<file path="src/rtl/mmio_pkg.sv">
// Shared definitions for the console/exit MMIO peripheral: default decode
// addresses, transmitter state encodings and the parity helper.
package mmio_pkg;

   localparam logic [31:0] PUTC_ADDR_DEF = 32'h8000_001c;
   localparam logic [31:0] EXIT_ADDR_DEF = 32'h8000_002c;

   typedef enum logic [2:0] {
      ST_IDLE   = 3'd0,
      ST_START  = 3'd1,
      ST_DATA   = 3'd2,
      ST_PARITY = 3'd3,
      ST_STOP   = 3'd4
   } tx_state_t;

   // Even parity over one character: the bit that makes the total count of ones even.
   function automatic logic even_parity(input logic [7:0] d);
      return ^d;
   endfunction

endpackage

</file>
<file path="src/rtl/mmio_sync_fifo.sv">
// Synchronous character FIFO with (log2(DEPTH)+1)-bit wrapping pointers.
// A pop in the same cycle frees a slot, so a push while full is accepted then.
module mmio_sync_fifo #(
   parameter int WIDTH = 8,
   parameter int DEPTH = 16
) (
   input  logic             clk,
   input  logic             reset,
   input  logic             push,
   input  logic             pop,
   input  logic [WIDTH-1:0] din,
   output logic [WIDTH-1:0] dout,
   output logic             full,
   output logic             empty
);

   localparam int AW = $clog2(DEPTH);

   logic [AW:0]      wr_ptr;
   logic [AW:0]      rd_ptr;
   logic [WIDTH-1:0] mem [DEPTH];
   logic             do_push;
   logic             do_pop;

   assign empty   = (wr_ptr == rd_ptr);
   assign full    = (wr_ptr[AW] != rd_ptr[AW]) && (wr_ptr[AW-1:0] == rd_ptr[AW-1:0]);
   assign do_pop  = pop && !empty;
   assign do_push = push && (!full || do_pop);
   assign dout    = mem[rd_ptr[AW-1:0]];

   // Pointer advance; both pointers wrap naturally through the extra MSB.
   always_ff @(posedge clk or posedge reset) begin
      if (reset) begin
         wr_ptr <= '0;
         rd_ptr <= '0;
      end else begin
         if (do_push) wr_ptr <= wr_ptr + 1'b1;
         if (do_pop)  rd_ptr <= rd_ptr + 1'b1;
      end
   end

   // Storage write; contents need no reset because the pointers qualify them.
   always_ff @(posedge clk) begin
      if (do_push) mem[wr_ptr[AW-1:0]] <= din;
   end

endmodule

</file>
<file path="src/rtl/mmio_console_tx.sv">
// Console/exit MMIO peripheral: PUTC writes are queued and sent as 8N1 serial
// frames on uart_txd; an EXIT write latches a code and exit_done follows once
// the line has drained.
// Build option: define MMIO_CONSOLE_PARITY_EN to insert an even-parity bit
// between data bit 7 and the stop bit.
module mmio_console_tx
   import mmio_pkg::*;
#(
   parameter logic [31:0] PUTC_ADDR  = PUTC_ADDR_DEF,
   parameter logic [31:0] EXIT_ADDR  = EXIT_ADDR_DEF,
   parameter int          CLK_DIV    = 16,
   parameter int          FIFO_DEPTH = 16
) (
   input  logic        clk,
   input  logic        reset,
   input  logic        wready,
   input  logic [31:0] waddr,
   input  logic [31:0] wdata,
   input  logic [3:0]  wstrb,
   output logic        uart_txd,
   output logic        tx_busy,
   output logic        fifo_full,
   output logic [7:0]  drop_cnt,
   output logic        exit_req,
   output logic [31:0] exit_code,
   output logic        exit_done
);

   localparam int            CW       = $clog2(CLK_DIV);
   localparam logic [CW-1:0] BAUD_MAX = CW'(CLK_DIV - 1);

   tx_state_t     state, state_nxt;
   logic [CW-1:0] baud_cnt, baud_nxt;
   logic [2:0]    bit_idx, bit_nxt;
   logic [7:0]    shift_reg, shift_nxt;
   logic          txd_q, txd_nxt;
   logic          baud_last;
   logic          pop;
   logic          putc_hit;
   logic          exit_hit;
   logic          fifo_empty;
   logic [7:0]    fifo_dout;
   logic          unused_wstrb;
`ifdef MMIO_CONSOLE_PARITY_EN
   logic          par_reg;
`endif

   // Only byte lane 0 carries a character; the upper strobes are don't-care.
   assign unused_wstrb = ^wstrb[3:1];

   // Full 32-bit address match, so no aliasing into neighbouring words.
   assign putc_hit  = wready && (waddr == PUTC_ADDR) && wstrb[0];
   assign exit_hit  = wready && (waddr == EXIT_ADDR) && !exit_req;
   assign baud_last = (baud_cnt == '0);

   assign uart_txd  = txd_q;
   assign tx_busy   = !fifo_empty || (state != ST_IDLE);
   assign exit_done = exit_req && !tx_busy;

   mmio_sync_fifo #(
      .WIDTH (8),
      .DEPTH (FIFO_DEPTH)
   ) u_fifo (
      .clk   (clk),
      .reset (reset),
      .push  (putc_hit),
      .pop   (pop),
      .din   (wdata[7:0]),
      .dout  (fifo_dout),
      .full  (fifo_full),
      .empty (fifo_empty)
   );

   // Exit latch (first write wins) and saturating count of characters lost to a full FIFO.
   always_ff @(posedge clk or posedge reset) begin
      if (reset) begin
         exit_req  <= 1'b0;
         exit_code <= '0;
         drop_cnt  <= '0;
      end else begin
         if (exit_hit) begin
            exit_req  <= 1'b1;
            exit_code <= wdata;
         end
         if (putc_hit && fifo_full && !pop && (drop_cnt != 8'hff))
            drop_cnt <= drop_cnt + 1'b1;
      end
   end

   // Next-state, pop and look-ahead line level; txd is registered from the next state.
   always_comb begin
      state_nxt = state;
      pop       = 1'b0;
      shift_nxt = shift_reg;
      bit_nxt   = bit_idx;
      baud_nxt  = baud_last ? BAUD_MAX : baud_cnt - 1'b1;
      txd_nxt   = 1'b1;
      case (state)
         ST_IDLE: begin
            baud_nxt = BAUD_MAX;
            if (!fifo_empty) begin
               pop       = 1'b1;
               shift_nxt = fifo_dout;
               state_nxt = ST_START;
            end
         end
         ST_START: begin
            if (baud_last) begin
               state_nxt = ST_DATA;
               bit_nxt   = 3'd0;
            end
         end
         ST_DATA: begin
            if (baud_last) begin
               if (bit_idx == 3'd7) begin
`ifdef MMIO_CONSOLE_PARITY_EN
                  state_nxt = ST_PARITY;
`else
                  state_nxt = ST_STOP;
`endif
               end else begin
                  bit_nxt   = bit_idx + 1'b1;
                  shift_nxt = {1'b0, shift_reg[7:1]};
               end
            end
         end
`ifdef MMIO_CONSOLE_PARITY_EN
         ST_PARITY: begin
            if (baud_last) state_nxt = ST_STOP;
         end
`endif
         ST_STOP: begin
            // Pop straight from the last stop clock so frames run back to back.
            if (baud_last) begin
               if (!fifo_empty) begin
                  pop       = 1'b1;
                  shift_nxt = fifo_dout;
                  state_nxt = ST_START;
               end else begin
                  state_nxt = ST_IDLE;
               end
            end
         end
         default: state_nxt = ST_IDLE;
      endcase
      case (state_nxt)
         ST_START:  txd_nxt = 1'b0;
         ST_DATA:   txd_nxt = shift_nxt[0];
`ifdef MMIO_CONSOLE_PARITY_EN
         ST_PARITY: txd_nxt = par_reg;
`endif
         default:   txd_nxt = 1'b1;
      endcase
   end

   // Transmitter control state; reset aborts any frame and drives the line high at once.
   always_ff @(posedge clk or posedge reset) begin
      if (reset) begin
         state    <= ST_IDLE;
         baud_cnt <= '0;
         bit_idx  <= '0;
         txd_q    <= 1'b1;
      end else begin
         state    <= state_nxt;
         baud_cnt <= baud_nxt;
         bit_idx  <= bit_nxt;
         txd_q    <= txd_nxt;
      end
   end

   // Character shifter; its contents are only meaningful while a frame is in flight.
   always_ff @(posedge clk) begin
      shift_reg <= shift_nxt;
   end

`ifdef MMIO_CONSOLE_PARITY_EN
   // Parity is captured from the whole character at pop time, before it is shifted out.
   always_ff @(posedge clk) begin
      if (pop) par_reg <= even_parity(fifo_dout);
   end
`endif

endmodule
</file>
<file path="config.mk">
export PLATFORM = ihp-sg13g2
export DESIGN_NAME = mmio_console_tx
export DESIGN_NICKNAME = d
export VERILOG_FILES = /design/src/rtl/mmio_pkg.sv /design/src/rtl/mmio_sync_fifo.sv /design/src/rtl/mmio_console_tx.sv
export SDC_FILE = /design/constraint.sdc
export NUM_CORES = 1
export LEC_CHECK = 0
export BUFFER_PORTS_ARGS = -buffer_cell sg13g2_buf_2
export CORE_MARGIN = 20
export CORE_UTILIZATION = 35
export DETAILED_ROUTE_END_ITERATION = 8
export GPL_TIMING_DRIVEN = 0
export PLACE_DENSITY = 0.66
export SLEW_MARGIN = 30
export SYNTH_ARGS = -nofsm -noshare
export SYNTH_HDL_FRONTEND = slang
export SYNTH_SLANG_ARGS = --single-unit
export TNS_END_PERCENT = 1
</file>
<file path="constraint.sdc">
create_clock -name clk -period 1.38 [get_ports clk]
set_clock_uncertainty 0.05 [all_clocks]
set_input_delay 0.069 -clock clk [delete_from_list [all_inputs] [get_ports clk]]
set_output_delay 0.069 -clock clk [all_outputs]
set_load 0.02 [all_outputs]
</file>
==> flow_summary_export.csv, run 1 <==
group,metric,value,unit
power_and_ir_drop,sequentialPowerShare,58.6,%
status,outcome,"finished, violations left",
drt,dr.pass1.iters,4,
die,design.die.area,0.06868,sq mm
power_and_ir_drop,p_sw,1.900,mW
drt,drt-initial-drc-count,322,
synthesis,ys_seq_area_share,56.20,%
finish,diodes,0,
drt,via_per_inst,5.980,
clock_network,cts_inserted_buffers,49,
worst_setup_path,cp.arrival,1830,ps
drt,wl_per_cell,32.45,um
worst_setup_path,cp_cell_sequence,"buf_4 -> xor2_1 -> nor4_2 -> buf_4 -> buf_8 -> nand3_1 -> buf_2 -> buf_16 -> nand4_1 -> buf_8 -> buf_16 -> mux2_1",
die,fp.dieW,262.1,um
clock_network,clkSlewWorstSetupHoldPaths,30,ps
worst_setup_path,endpoint_kind,"flop",
clock_network,cts_tree,"done",
grt,track_usage,6.909,%
worst_setup_path,cpMaxStageDelayCell,"dfrbpq_1",
worst_setup_path,start_kind,"flop",
synthesis,synth_area_leader_cell,"dfrbpq_1",
synthesis,synth_flop_cell,"dfrbpq_1",
grt,grt-ovfl-total,0,
synthesis,synth_top_area_share,56.20,%
worst_setup_path,timing.rr.start,"u_fifo.rd_ptr[3]$_DFFE_PP0P_",
placement,gp_congestion,0.5847,
drt,vias,6632,
sta,worst_slack,-255.4,ps
finish,stdcell_area,0.02220,sq mm
synthesis,yosys_warnings,1,
worst_setup_path,r2r-end,"u_fifo.mem[15][7]$_DFFE_PP_",
synthesis,avgSynthCellArea,23.74,sq um
die,core_area,0.04862,sq mm
sta,hold_viol,0,
placement,place_ws,-1290,ps
sta,tightest_slew,334.0,ps
sta,rsz0062_at_grt,"true",
drt,routed_wl,35.99,mm
finish,nets,1176,
worst_setup_path,cpPeakStageDelay,170,ps
synthesis,netlist_area,0.01726,sq mm
die,rows,58,
synthesis,ys_ff_latch,198,
power_and_ir_drop,p_int,11.31,mW
sta,finalSetupViolations,153,
grt,antenna_found_initial,0,
status,violations,"max-fanout violations, negative setup slack",
grt,grt_max_degree,17,
job,cap_violations,0,
drt,ant_nets,0,
worst_setup_path,critPathKind,"flop to flop",
placement,placed_area,0.01950,sq mm
finish,areaGrowthSynthToFinish,28.63,%
synthesis,syn_inst,727,
worst_setup_path,ff2ff_setup_slack,-260,ps
clock_network,cts_buffer_depth,3,
worst_setup_path,cp_num_buf_inv,7,
die,nWellTaps,0,
sta,drv_fanout,1,
sta,fmax,0.6115,GHz
power_and_ir_drop,leakagePower,1820,nW
die,start_util,35.50,%
drt,drc_errors,0,
hold_path,hp-class,"input pin to flop",
power_and_ir_drop,p_sw_share,14.38,%
clock_network,cts_sinks,198,
grt,grt_pass1_wl,53.76,mm
power_and_ir_drop,p_per_area,595.1,mW/mm^2
die,ioPinCount,116,
placement,dp_hpwl,25.83,mm
sta,drv_slew,0,
synthesis,synthTopCellsByArea,"dfrbpq_1, mux2_1, mux4_1, nand4_1, buf_4",
finish,fin_cells,1109,
finish,drive_gt1_share,22.00,%
synthesis,ys_types,34,
worst_setup_path,cp_max_fo,8,
worst_setup_path,crit_family,"buffers and inverters",
hold_path,hold-path-endpoint,"exit_code[31]$_DFFE_PP0P_",
die,dieHeight,262.1,um
worst_setup_path,ff2ff_path_depth,12,
finish,largest_register_ffs,128,
worst_setup_path,required,1580,ps
grt,grt_pass1_vias,7302,
synthesis,synthMostInstantiatedCell,"dfrbpq_1",
power_and_ir_drop,pwr-share-comb,1.9,%
power_and_ir_drop,ir_worst_vdd,5.701,mV
clock_network,clk_latency,370,ps
synthesis,yosys-top-cells-count,"dfrbpq_1, mux2_1, buf_1, nand4_1, buf_4",
sta,maxSlewHeadroom,86.68,%
placement,port_buffers,104,
clock_network,cts_max_level,5,
clock_network,ctsRootBufferMaster,"buf_8",
hold_path,hp-start,"waddr[5]",
sta,fin_crit,1635,ps
placement,dpl.cell_count,1010,
hold_path,hold_depth,5,
sta,post-route-period-util,118.5,%
power_and_ir_drop,power_frac_clock,39.5,%
[layout by cell type, fill, tap and decap left out, types with 6 or more instances in the layout]
cell type,count
dlygate4sd3_1,32
nor2_1,10
buf_16,21
inv_1,14
a21o_1,6
a221oi_1,8
nor2b_1,18
and2_1,11
mux2_1,190
xnor2_1,16
a22oi_1,12
nand4_1,34
tiehi,136
nand3_1,23
buf_1,59
xor2_1,7
nand2b_1,11
o21ai_1,11
buf_2,131
nor4_2,6
mux4_1,19
a21oi_1,8
buf_8,63
nand2_1,19
dfrbpq_1,197
buf_4,14
[how the worst max path moves through the flow]
stage,start,end,slack (ps),cells after the start
after floorplan,baud_cnt[0]$_DFF_PP0_,u_fifo.mem[15][0]$_DFFE_PP_,-20,10
after global placement,u_fifo.rd_ptr[0]$_DFFE_PP0P_,shift_reg[4]$_DFFE_PP_,-250,7
after detailed placement,u_fifo.rd_ptr[0]$_DFFE_PP0P_,u_fifo.mem[15][2]$_DFFE_PP_,-1290,13
after CTS,u_fifo.rd_ptr[0]$_DFFE_PP0P_,exit_done,-330,9
after global routing,baud_cnt[0]$_DFF_PP0_,u_fifo.mem[12][5]$_DFFE_PP_,-360,11
final,u_fifo.rd_ptr[3]$_DFFE_PP0P_,u_fifo.mem[15][7]$_DFFE_PP_,-260,12
[power groups by stage]
stage	Clock, mW	Combinational, mW	Sequential, mW
2_1_floorplan	0	0.0876	7.82
3_3_place_gp	0	0.169	7.82
3_5_place_dp	0	0.186	7.82
4_1_cts	5.25	0.244	7.75
5_1_grt	5.49	0.277	7.74
6_report	5.22	0.249	7.75
[cell type report]
cell class / instances / area (sq um)
buffer: 75 / 985.2
clock inverter: 6 / 32.66
multi-input combinational: 438 / 6635
sequential: 198 / 9702
inverter: 11 / 65.32
clock buffer: 49 / 1504
timing repair buffer: 196 / 2292
tie: 136 / 987.0
fill: 2712 / 26420
[kinds of logic after synthesis]
family | after synthesis | share of synthesized area [%]
AOI/OAI and AO/OA | 46 | 2.920
xor gates and xnor gates | 23 | 1.934
buffers and inverters | 90 | 5.414
DFF | 198 | 56.20
muxes | 209 | 24.17
other | 1 | 0.04205
and+or+nand+nor | 160 | 9.324
[stage by stage]
stage | util (%) | power (mW) | TNS, ps | hold WS, ps
floorplan | - | 7.908 | -2038 | 148.2
global placement | 39.46 | 7.991 | -32860 | 208.8
detailed placement | 40.12 | 8.006 | -145660 | 210.6
CTS | 45.37 | 13.24 | -36720 | 109.2
global route | 45.67 | 13.51 | -42730 | 59.57
finish | 45.67 | 13.21 | -27510 | 67.39
[timing repair]
item / CTS / global route
hold buffers: 32 / 0
setup buffers: 8 / 8
pin swaps: 18 / 7
hold endpoints to repair: 80 / 0
setup endpoints to repair: 176 / 176
gates resized for setup: 77 / 20
[worst register-to-register path, stage by stage (launching register included)]
cell and delay (ps):
dfrbpq_1 170, buf_4 100, xor2_1 120, nor4_2 150
buf_4 130, buf_8 70, nand3_1 100, buf_2 140
buf_16 90, nand4_1 50, buf_8 90, buf_16 80
mux2_1 160
[metal layers]
metal | GRT usage [%] | share of wire (%) | routed length [um]
Metal2 | 16.21 | 50 | 17960
Metal3 | 11.85 | 48 | 17320
Metal4 | 0 | 2.0 | 706
Metal5 | 0 | 0 | 0
Power figures use the tool's default switching activity.
==> run 2, diff against run 1 <==
Settings changed: HOLD_SLACK_MARGIN set to 0.08.
==> run 2 against run 1 <==
The flow still finishes with violations (max-fanout violations, negative setup slack). Sequential cell count unchanged. Design area about the same. Non-clock buffer count increased by 1. Global-route usage unchanged. Cell count about the same. Clock power about the same. Sequential share of layout area about the same. Routed wire length increased by 0.31%. Setup slack got worse by 2.0 ps. First-iteration DRC count increased by 1.9%. Critical path type unchanged. Highest routed layer unchanged.
==> flow_summary_export.csv, run 2 (synthesis results as in run 1) <==
group,metric,value,unit
status,outcome,"finished, violations left",
status,violations,"max-fanout violations, negative setup slack",
die,core_area,0.04862,sq mm
sta,worst_slack,-257.5,ps
sta,tns,-28340,ps
finish,utilization,45.70,%
sta,tightest_slew,334.1,ps
grt,grt_util_metal4,0,%
worst_setup_path,cp.arrival,1840,ps
sta,finalSetupViolations,153,
sta,drv_fanout,1,
drt,routed_wl,36.10,mm
drt,via_per_inst,5.984,
power_and_ir_drop,p_sw,1.907,mW
clock_network,cts_inserted_buffers,49,
worst_setup_path,critPathKind,"flop to flop",
finish,areaGrowthSynthToFinish,28.73,%
power_and_ir_drop,ir_worst_vdd,5.734,mV
drt,wl_per_cell,32.52,um
worst_setup_path,cp_num_buf_inv,7,
sta,hold_viol,0,
placement,dp_hpwl,25.83,mm
power_and_ir_drop,p_per_area,595.1,mW/mm^2
placement,place_ws,-1290,ps
grt,antenna_found_initial,0,
sta,maxSlewHeadroom,86.68,%
drt,drt-initial-drc-count,328,
worst_setup_path,required,1580,ps
worst_setup_path,cpMaxStageDelayCell,"dfrbpq_1",
worst_setup_path,cp_max_fo,8,
worst_setup_path,critPathMostFrequentCell,"buf_8",
finish,final_common_cell,"dfrbpq_1",
sta,fmax,0.6107,GHz
die,rows,58,
power_and_ir_drop,leakagePower,1819,nW
finish,drive_gt1_share,21.98,%
die,dieHeight,262.1,um
power_and_ir_drop,pwr-share-comb,1.9,%
clock_network,cts_buffer_depth,3,
sta,rsz0062_at_grt,"true",
drt,ant_nets,0,
finish,diodes,0,
grt,top_usage_layer,"Metal2",
die,ioPinCount,116,
hold_path,hold-path-endpoint,"exit_code[31]$_DFFE_PP0P_",
grt,grt_pass1_wl,53.76,mm
worst_setup_path,start_kind,"flop",
power_and_ir_drop,power_frac_clock,39.5,%
drt,vias,6642,
sta,fin_crit,1637,ps
finish,largest_register_ffs,128,
hold_path,hp-class,"input pin to flop",
drt,routed-wl-metal3,17.37,mm
worst_setup_path,r2r-end,"u_fifo.mem[15][7]$_DFFE_PP_",
grt,track_usage,6.909,%
grt,grtUsagemetal2,16.21,%
placement,port_buffers,104,
power_and_ir_drop,p_int,11.31,mW
worst_setup_path,timing.rr.start,"u_fifo.rd_ptr[1]$_DFFE_PP0P_",
drt,dr.pass1.iters,4,
clock_network,cts_tree,"done",
finish,nets,1177,
worst_setup_path,endpoint_kind,"flop",
worst_setup_path,ff2ff_path_depth,12,
worst_setup_path,ff2ff_setup_slack,-260,ps
drt,wl_metal4,303,um
die,nWellTaps,0,
power_and_ir_drop,p_sw_share,14.42,%
clock_network,clk_latency,370,ps
placement,gp_congestion,0.5847,
job,cap_violations,0,
sta,drv_slew,0,
die,design.die.area,0.06868,sq mm
hold_path,hold_depth,6,
worst_setup_path,crit_family,"buffers and inverters",
grt,grt_max_degree,17,
grt,grt_pass1_vias,7302,
die,fp.dieW,262.1,um
sta,post-route-period-util,118.7,%
clock_network,ctsRootBufferMaster,"buf_8",
clock_network,cts_max_level,5,
worst_setup_path,cpPeakStageDelay,190,ps
finish,layout_common_cells,"dfrbpq_1, mux2_1, tiehi",
grt,grt-ovfl-total,0,
drt,drc_errors,0,
hold_path,hp-start,"waddr[4]",
clock_network,clkSlewWorstSetupHoldPaths,30,ps
drt,metal2_length,18.43,mm
clock_network,cts_sinks,198,
power_and_ir_drop,sequentialPowerShare,58.6,%
worst_setup_path,cp_cell_sequence,"buf_8 -> xor2_1 -> nor4_2 -> buf_4 -> buf_8 -> nand3_1 -> buf_2 -> buf_16 -> nand4_1 -> buf_8 -> buf_16 -> mux2_1",
grt,use_metal3,11.85,%
die,start_util,35.50,%
run 2: how the worst max path moves through the flow:
stage	start	endpoint	slack, ps	depth (start not counted)
finish	u_fifo.rd_ptr[1]$_DFFE_PP0P_	u_fifo.mem[15][7]$_DFFE_PP_	-260	12
global route	baud_cnt[0]$_DFF_PP0_	u_fifo.mem[12][5]$_DFFE_PP_	-360	11
CTS	u_fifo.rd_ptr[0]$_DFFE_PP0P_	exit_done	-330	9
detailed placement	u_fifo.rd_ptr[0]$_DFFE_PP0P_	u_fifo.mem[15][2]$_DFFE_PP_	-1290	13
global placement	u_fifo.rd_ptr[0]$_DFFE_PP0P_	shift_reg[4]$_DFFE_PP_	-250	7
floorplan	baud_cnt[0]$_DFF_PP0_	u_fifo.mem[15][0]$_DFFE_PP_	-20	10
run 2: final cells by class:
class	instances	area [sq um]
Fill cell	2712	26400
Sequential cell	198	9702
Multi-Input combinational cell	438	6635
Timing Repair Buffer	197	2308
Clock buffer	49	1504
Tie cell	136	987.0
Buffer	75	985.2
Inverter	11	65.32
Clock inverter	6	32.66
run 2: power groups by stage:
stage	registers [mW]	logic (mW)	clock network (mW)
global placement	7.82	0.169	0
CTS	7.75	0.244	5.25
global route	7.74	0.278	5.49
floorplan	7.82	0.0876	0
detailed placement	7.82	0.186	0
finish	7.75	0.251	5.22
run 2: tightest hold or removal path: cells and delay by family:
kind,cells,cell delay [ps]
buf+inv,3,200
mux,1,110
simple gates,2,70
run 2: per-layer routing:
layer | part of all wire (%) | vias to the layer above
Metal1 | - | 3425
Metal2 | 51 | 3155
Metal5 | 0 | -
Metal4 | 0.84 | 0
Metal3 | 48 | 62
run 2: timing repair:
| action | CTS | global route |
|---|---|---|
| gates resized for setup | 77 | 20 |
| setup buffers | 8 | 8 |
| pin swaps | 18 | 7 |
| hold endpoints to repair | 96 | 3 |
| endpoints found under the setup margin | 176 | 176 |
| hold buffers | 32 | 1 |
| gates cloned | 0 | 0 |
run 2: per-stage QoR:
stage / total power [mW] / hold slack (ps) / instance area [sq um] / cells
floorplan: 7.908 / 148.2 / 18240 / 862
global placement: 7.991 / 208.8 / 19190 / 966
detailed placement: 8.006 / 210.6 / 19500 / 1010
CTS: 13.24 / 109.2 / 22060 / 1103
global route: 13.51 / 79.34 / 22220 / 1110
finish: 13.22 / 88.00 / 22220 / 1110
==> run 3, diff against run 2 <==
Settings changed: ABC_AREA set to 1, ABC_CLOCK_PERIOD_IN_PS set to 1380.
==> run 3 against run 2 <==
Largest power group unchanged. Synthesized area rose by 3.3%. Sequential power shrank 0.5%. Combinational power increased by 19%. Worst hold slack gained 40 ps. Largest cell class unchanged. The run still ends with max-fanout violations, negative setup slack unresolved. Utilization is 1.5 points higher.
==> flow_summary_export.csv, run 3 <==
group,metric,value,unit
drt,ant_nets,0,
placement,dp_hpwl,34.25,mm
sta,fin_crit,1614,ps
sta,tightest_slew,354.2,ps
finish,areaGrowthSynthToFinish,32.89,%
job,cap_violations,0,
clock_network,ctsRootBufferMaster,"buf_8",
worst_setup_path,cpPeakStageDelay,190,ps
placement,port_buffers,104,
grt,antenna_found_initial,0,
sta,post-route-period-util,117.0,%
synthesis,synth_top_area_share,54.39,%
grt,grt_max_degree,17,
placement,place_ws,-741.6,ps
grt,grt_pass1_wl,66.01,mm
worst_setup_path,cp_cell_sequence,"nor2_2 -> nand3_1 -> buf_4 -> nand2_2 -> nand2_2 -> nor2b_2 -> nor2_2 -> buf_8 -> nand3_1 -> buf_4 -> buf_8 -> buf_16 -> o21ai_1",
die,core_area,0.05021,sq mm
finish,layout_common_cells,"nand2_1, dfrbpq_1, nand3_1",
finish,multi_input_area,0.006989,sq mm
drt,drt-initial-drc-count,530,
finish,nets,1624,
synthesis,synthMostInstantiatedCell,"nand2_1",
worst_setup_path,start_kind,"flop",
sta,hold_slack,128.4,ps
die,dieHeight,265.7,um
worst_setup_path,endpoint_kind,"flop",
drt,via_per_inst,5.805,
drt,metal2_length,22.73,mm
status,outcome,"finished, violations left",
synthesis,netlist_area,0.01784,sq mm
synthesis,yosys_warnings,1,
drt,wl_per_cell,29.33,um
finish,largest_register_ffs,128,
die,start_util,35.52,%
clock_network,cts_buffer_depth,3,
power_and_ir_drop,leakagePower,1816,nW
status,violations,"max-fanout violations, negative setup slack",
grt,grt-ovfl-total,0,
worst_setup_path,cp.arrival,1800,ps
grt,track_usage,8.346,%
synthesis,ys_seq_area_share,54.39,%
synthesis,synth_area_leader_cell,"dfrbpq_1",
sta,drv_fanout,1,
sta,maxSlewHeadroom,85.87,%
sta,rsz0062_at_grt,"true",
die,fp.dieW,265.7,um
sta,finalSetupViolations,147,
sta,fmax,0.6194,GHz
worst_setup_path,critPathKind,"flop to flop",
worst_setup_path,crit_family,"simple AND/OR/NAND/NOR gates",
grt,grt_pass1_vias,8991,
clock_network,cts_sinks,198,
worst_setup_path,cp_num_buf_inv,5,
finish,utilization,47.21,%
die,design.die.area,0.07062,sq mm
synthesis,ys_types,30,
clock_network,cts_inserted_buffers,49,
worst_setup_path,cp_max_fo,8,
drt,wl_metal4,2.060,mm
clock_network,clk_latency,380,ps
power_and_ir_drop,p_per_area,559.6,mW/mm^2
finish,drive_gt1_share,21.32,%
clock_network,cts_max_level,5,
finish,diodes,0,
finish,regArea,0.009709,sq mm
die,ioPinCount,116,
power_and_ir_drop,ir_worst_vdd,10.59,mV
drt,routed_wl,45.67,mm
clock_network,clkSlewWorstSetupHoldPaths,30,ps
synthesis,syn_inst,1110,
finish,final_common_cell,"nand2_1",
die,rows,59,
die,nWellTaps,0,
drt,routed-wl-metal3,20.77,mm
synthesis,yosys-top-cells-count,"nand2_1, dfrbpq_1, nand3_1, o21ai_1, inv_1",
hold_path,hp-class,"input pin to flop",
clock_network,cts_tree,"done",
placement,gp_congestion,0.5382,
synthesis,avgSynthCellArea,16.07,sq um
worst_setup_path,required,1560,ps
power_and_ir_drop,finalPower,13.26,mW
synthesis,ys_ff_latch,198,
worst_setup_path,cpMaxStageDelayCell,"dfrbpq_2",
sta,hold_viol,0,
drt,drc_errors,0,
drt,dr.pass1.iters,4,
finish,fill_cells,2934,
synthesis,synth_flop_cell,"dfrbpq_1",
drt,vias,9038,
sta,worst_slack,-234.3,ps
sta,drv_slew,0,
synthesis,synthTopCellsByArea,"dfrbpq_1, nand2_1, nand3_1, o21ai_1, nand2b_1",
-- run 3: cell families after synthesis --
family	after synthesis	synth area share, %
AOI/OAI and AO/OA	153	7.913
xor gates and xnor gates	20	1.628
buffers and inverters	140	7.396
DFF	198	54.39
muxes	24	2.442
other	1	0.04069
and+or+nand+nor	574	26.20
-- run 3: stage by stage --
step	setup TNS [ps]	cell area, sq um	instances
3_3_place_gp	-26640	19760	1349
6_report	-20330	23700	1557
5_1_grt	-35170	23700	1557
4_1_cts	-14730	23380	1553
2_1_floorplan	0	18820	1245
3_5_place_dp	-73230	20330	1428
-- run 3: worst register-to-register path, stage delays in order (launching register included) --
cell and delay (ps):
dfrbpq_2 190, nor2_2 70, nand3_1 80, buf_4 90, nand2_2 40, nand2_2 60
nor2b_2 100, nor2_2 150, buf_8 130, nand3_1 140, buf_4 130, buf_8 80
buf_16 70, o21ai_1 80
-- run 3: report_power, final --
group / internal (mW) / total (mW) / switching, mW
combinational: 0.119 / 0.299 / 0.180
sequential: 7.71 / 7.71 / 0.000000000440
clock: 3.46 / 5.26 / 1.80
total: 11.3 / 13.3 / 1.98
-- run 3: path summary, 6_finish.rpt --
kind | slack (ps) | to | from | cells past startpoint
min in group asynchronous | 360 | exit_code[20]$_DFFE_PP0P_ | reset | 4
worst max register to register | -230 | u_fifo.mem[11][4]$_DFFE_PP_ | baud_cnt[1]$_DFF_PP0_ | 13
worst min-delay path | 130 | exit_code[31]$_DFFE_PP0P_ | waddr[4] | 5
worst max-delay path | -230 | u_fifo.mem[11][4]$_DFFE_PP_ | baud_cnt[1]$_DFF_PP0_ | 13
worst min register to register | 240 | u_fifo.rd_ptr[4]$_DFFE_PP0P_ | u_fifo.rd_ptr[4]$_DFFE_PP0P_ | 1
max in group asynchronous | 300 | exit_code[1]$_DFFE_PP0P_ | reset | 6
-- run 3: timing repair --
action | in CTS | in global routing
setup buffers | 34 | 7
pin swaps | 22 | 16
endpoints found under the hold margin | 92 | 0
gates cloned | 0 | 0
hold buffers | 36 | 0
endpoints found under the setup margin | 157 | 172
resized for setup | 126 | 64
-- run 3: area by class of cell --
class	instances	area share, %
plain buffers	76	4.027
clock buffers	49	6.346
clock inverters	6	0.1378
inverters	61	1.493
multi-input cells	771	29.49
flip-flops and latches	198	40.96
tie cells	136	4.164
repair buffers	260	13.38
-- run 3: metal layers --
layer	vias up	GRT usage (%)	share of wire, %
Metal2	4169	20.14	50
Metal1	4570	-	-
Metal5	-	0.05425	0.24
Metal4	8	0.1602	4.5
Metal3	291	13.67	45
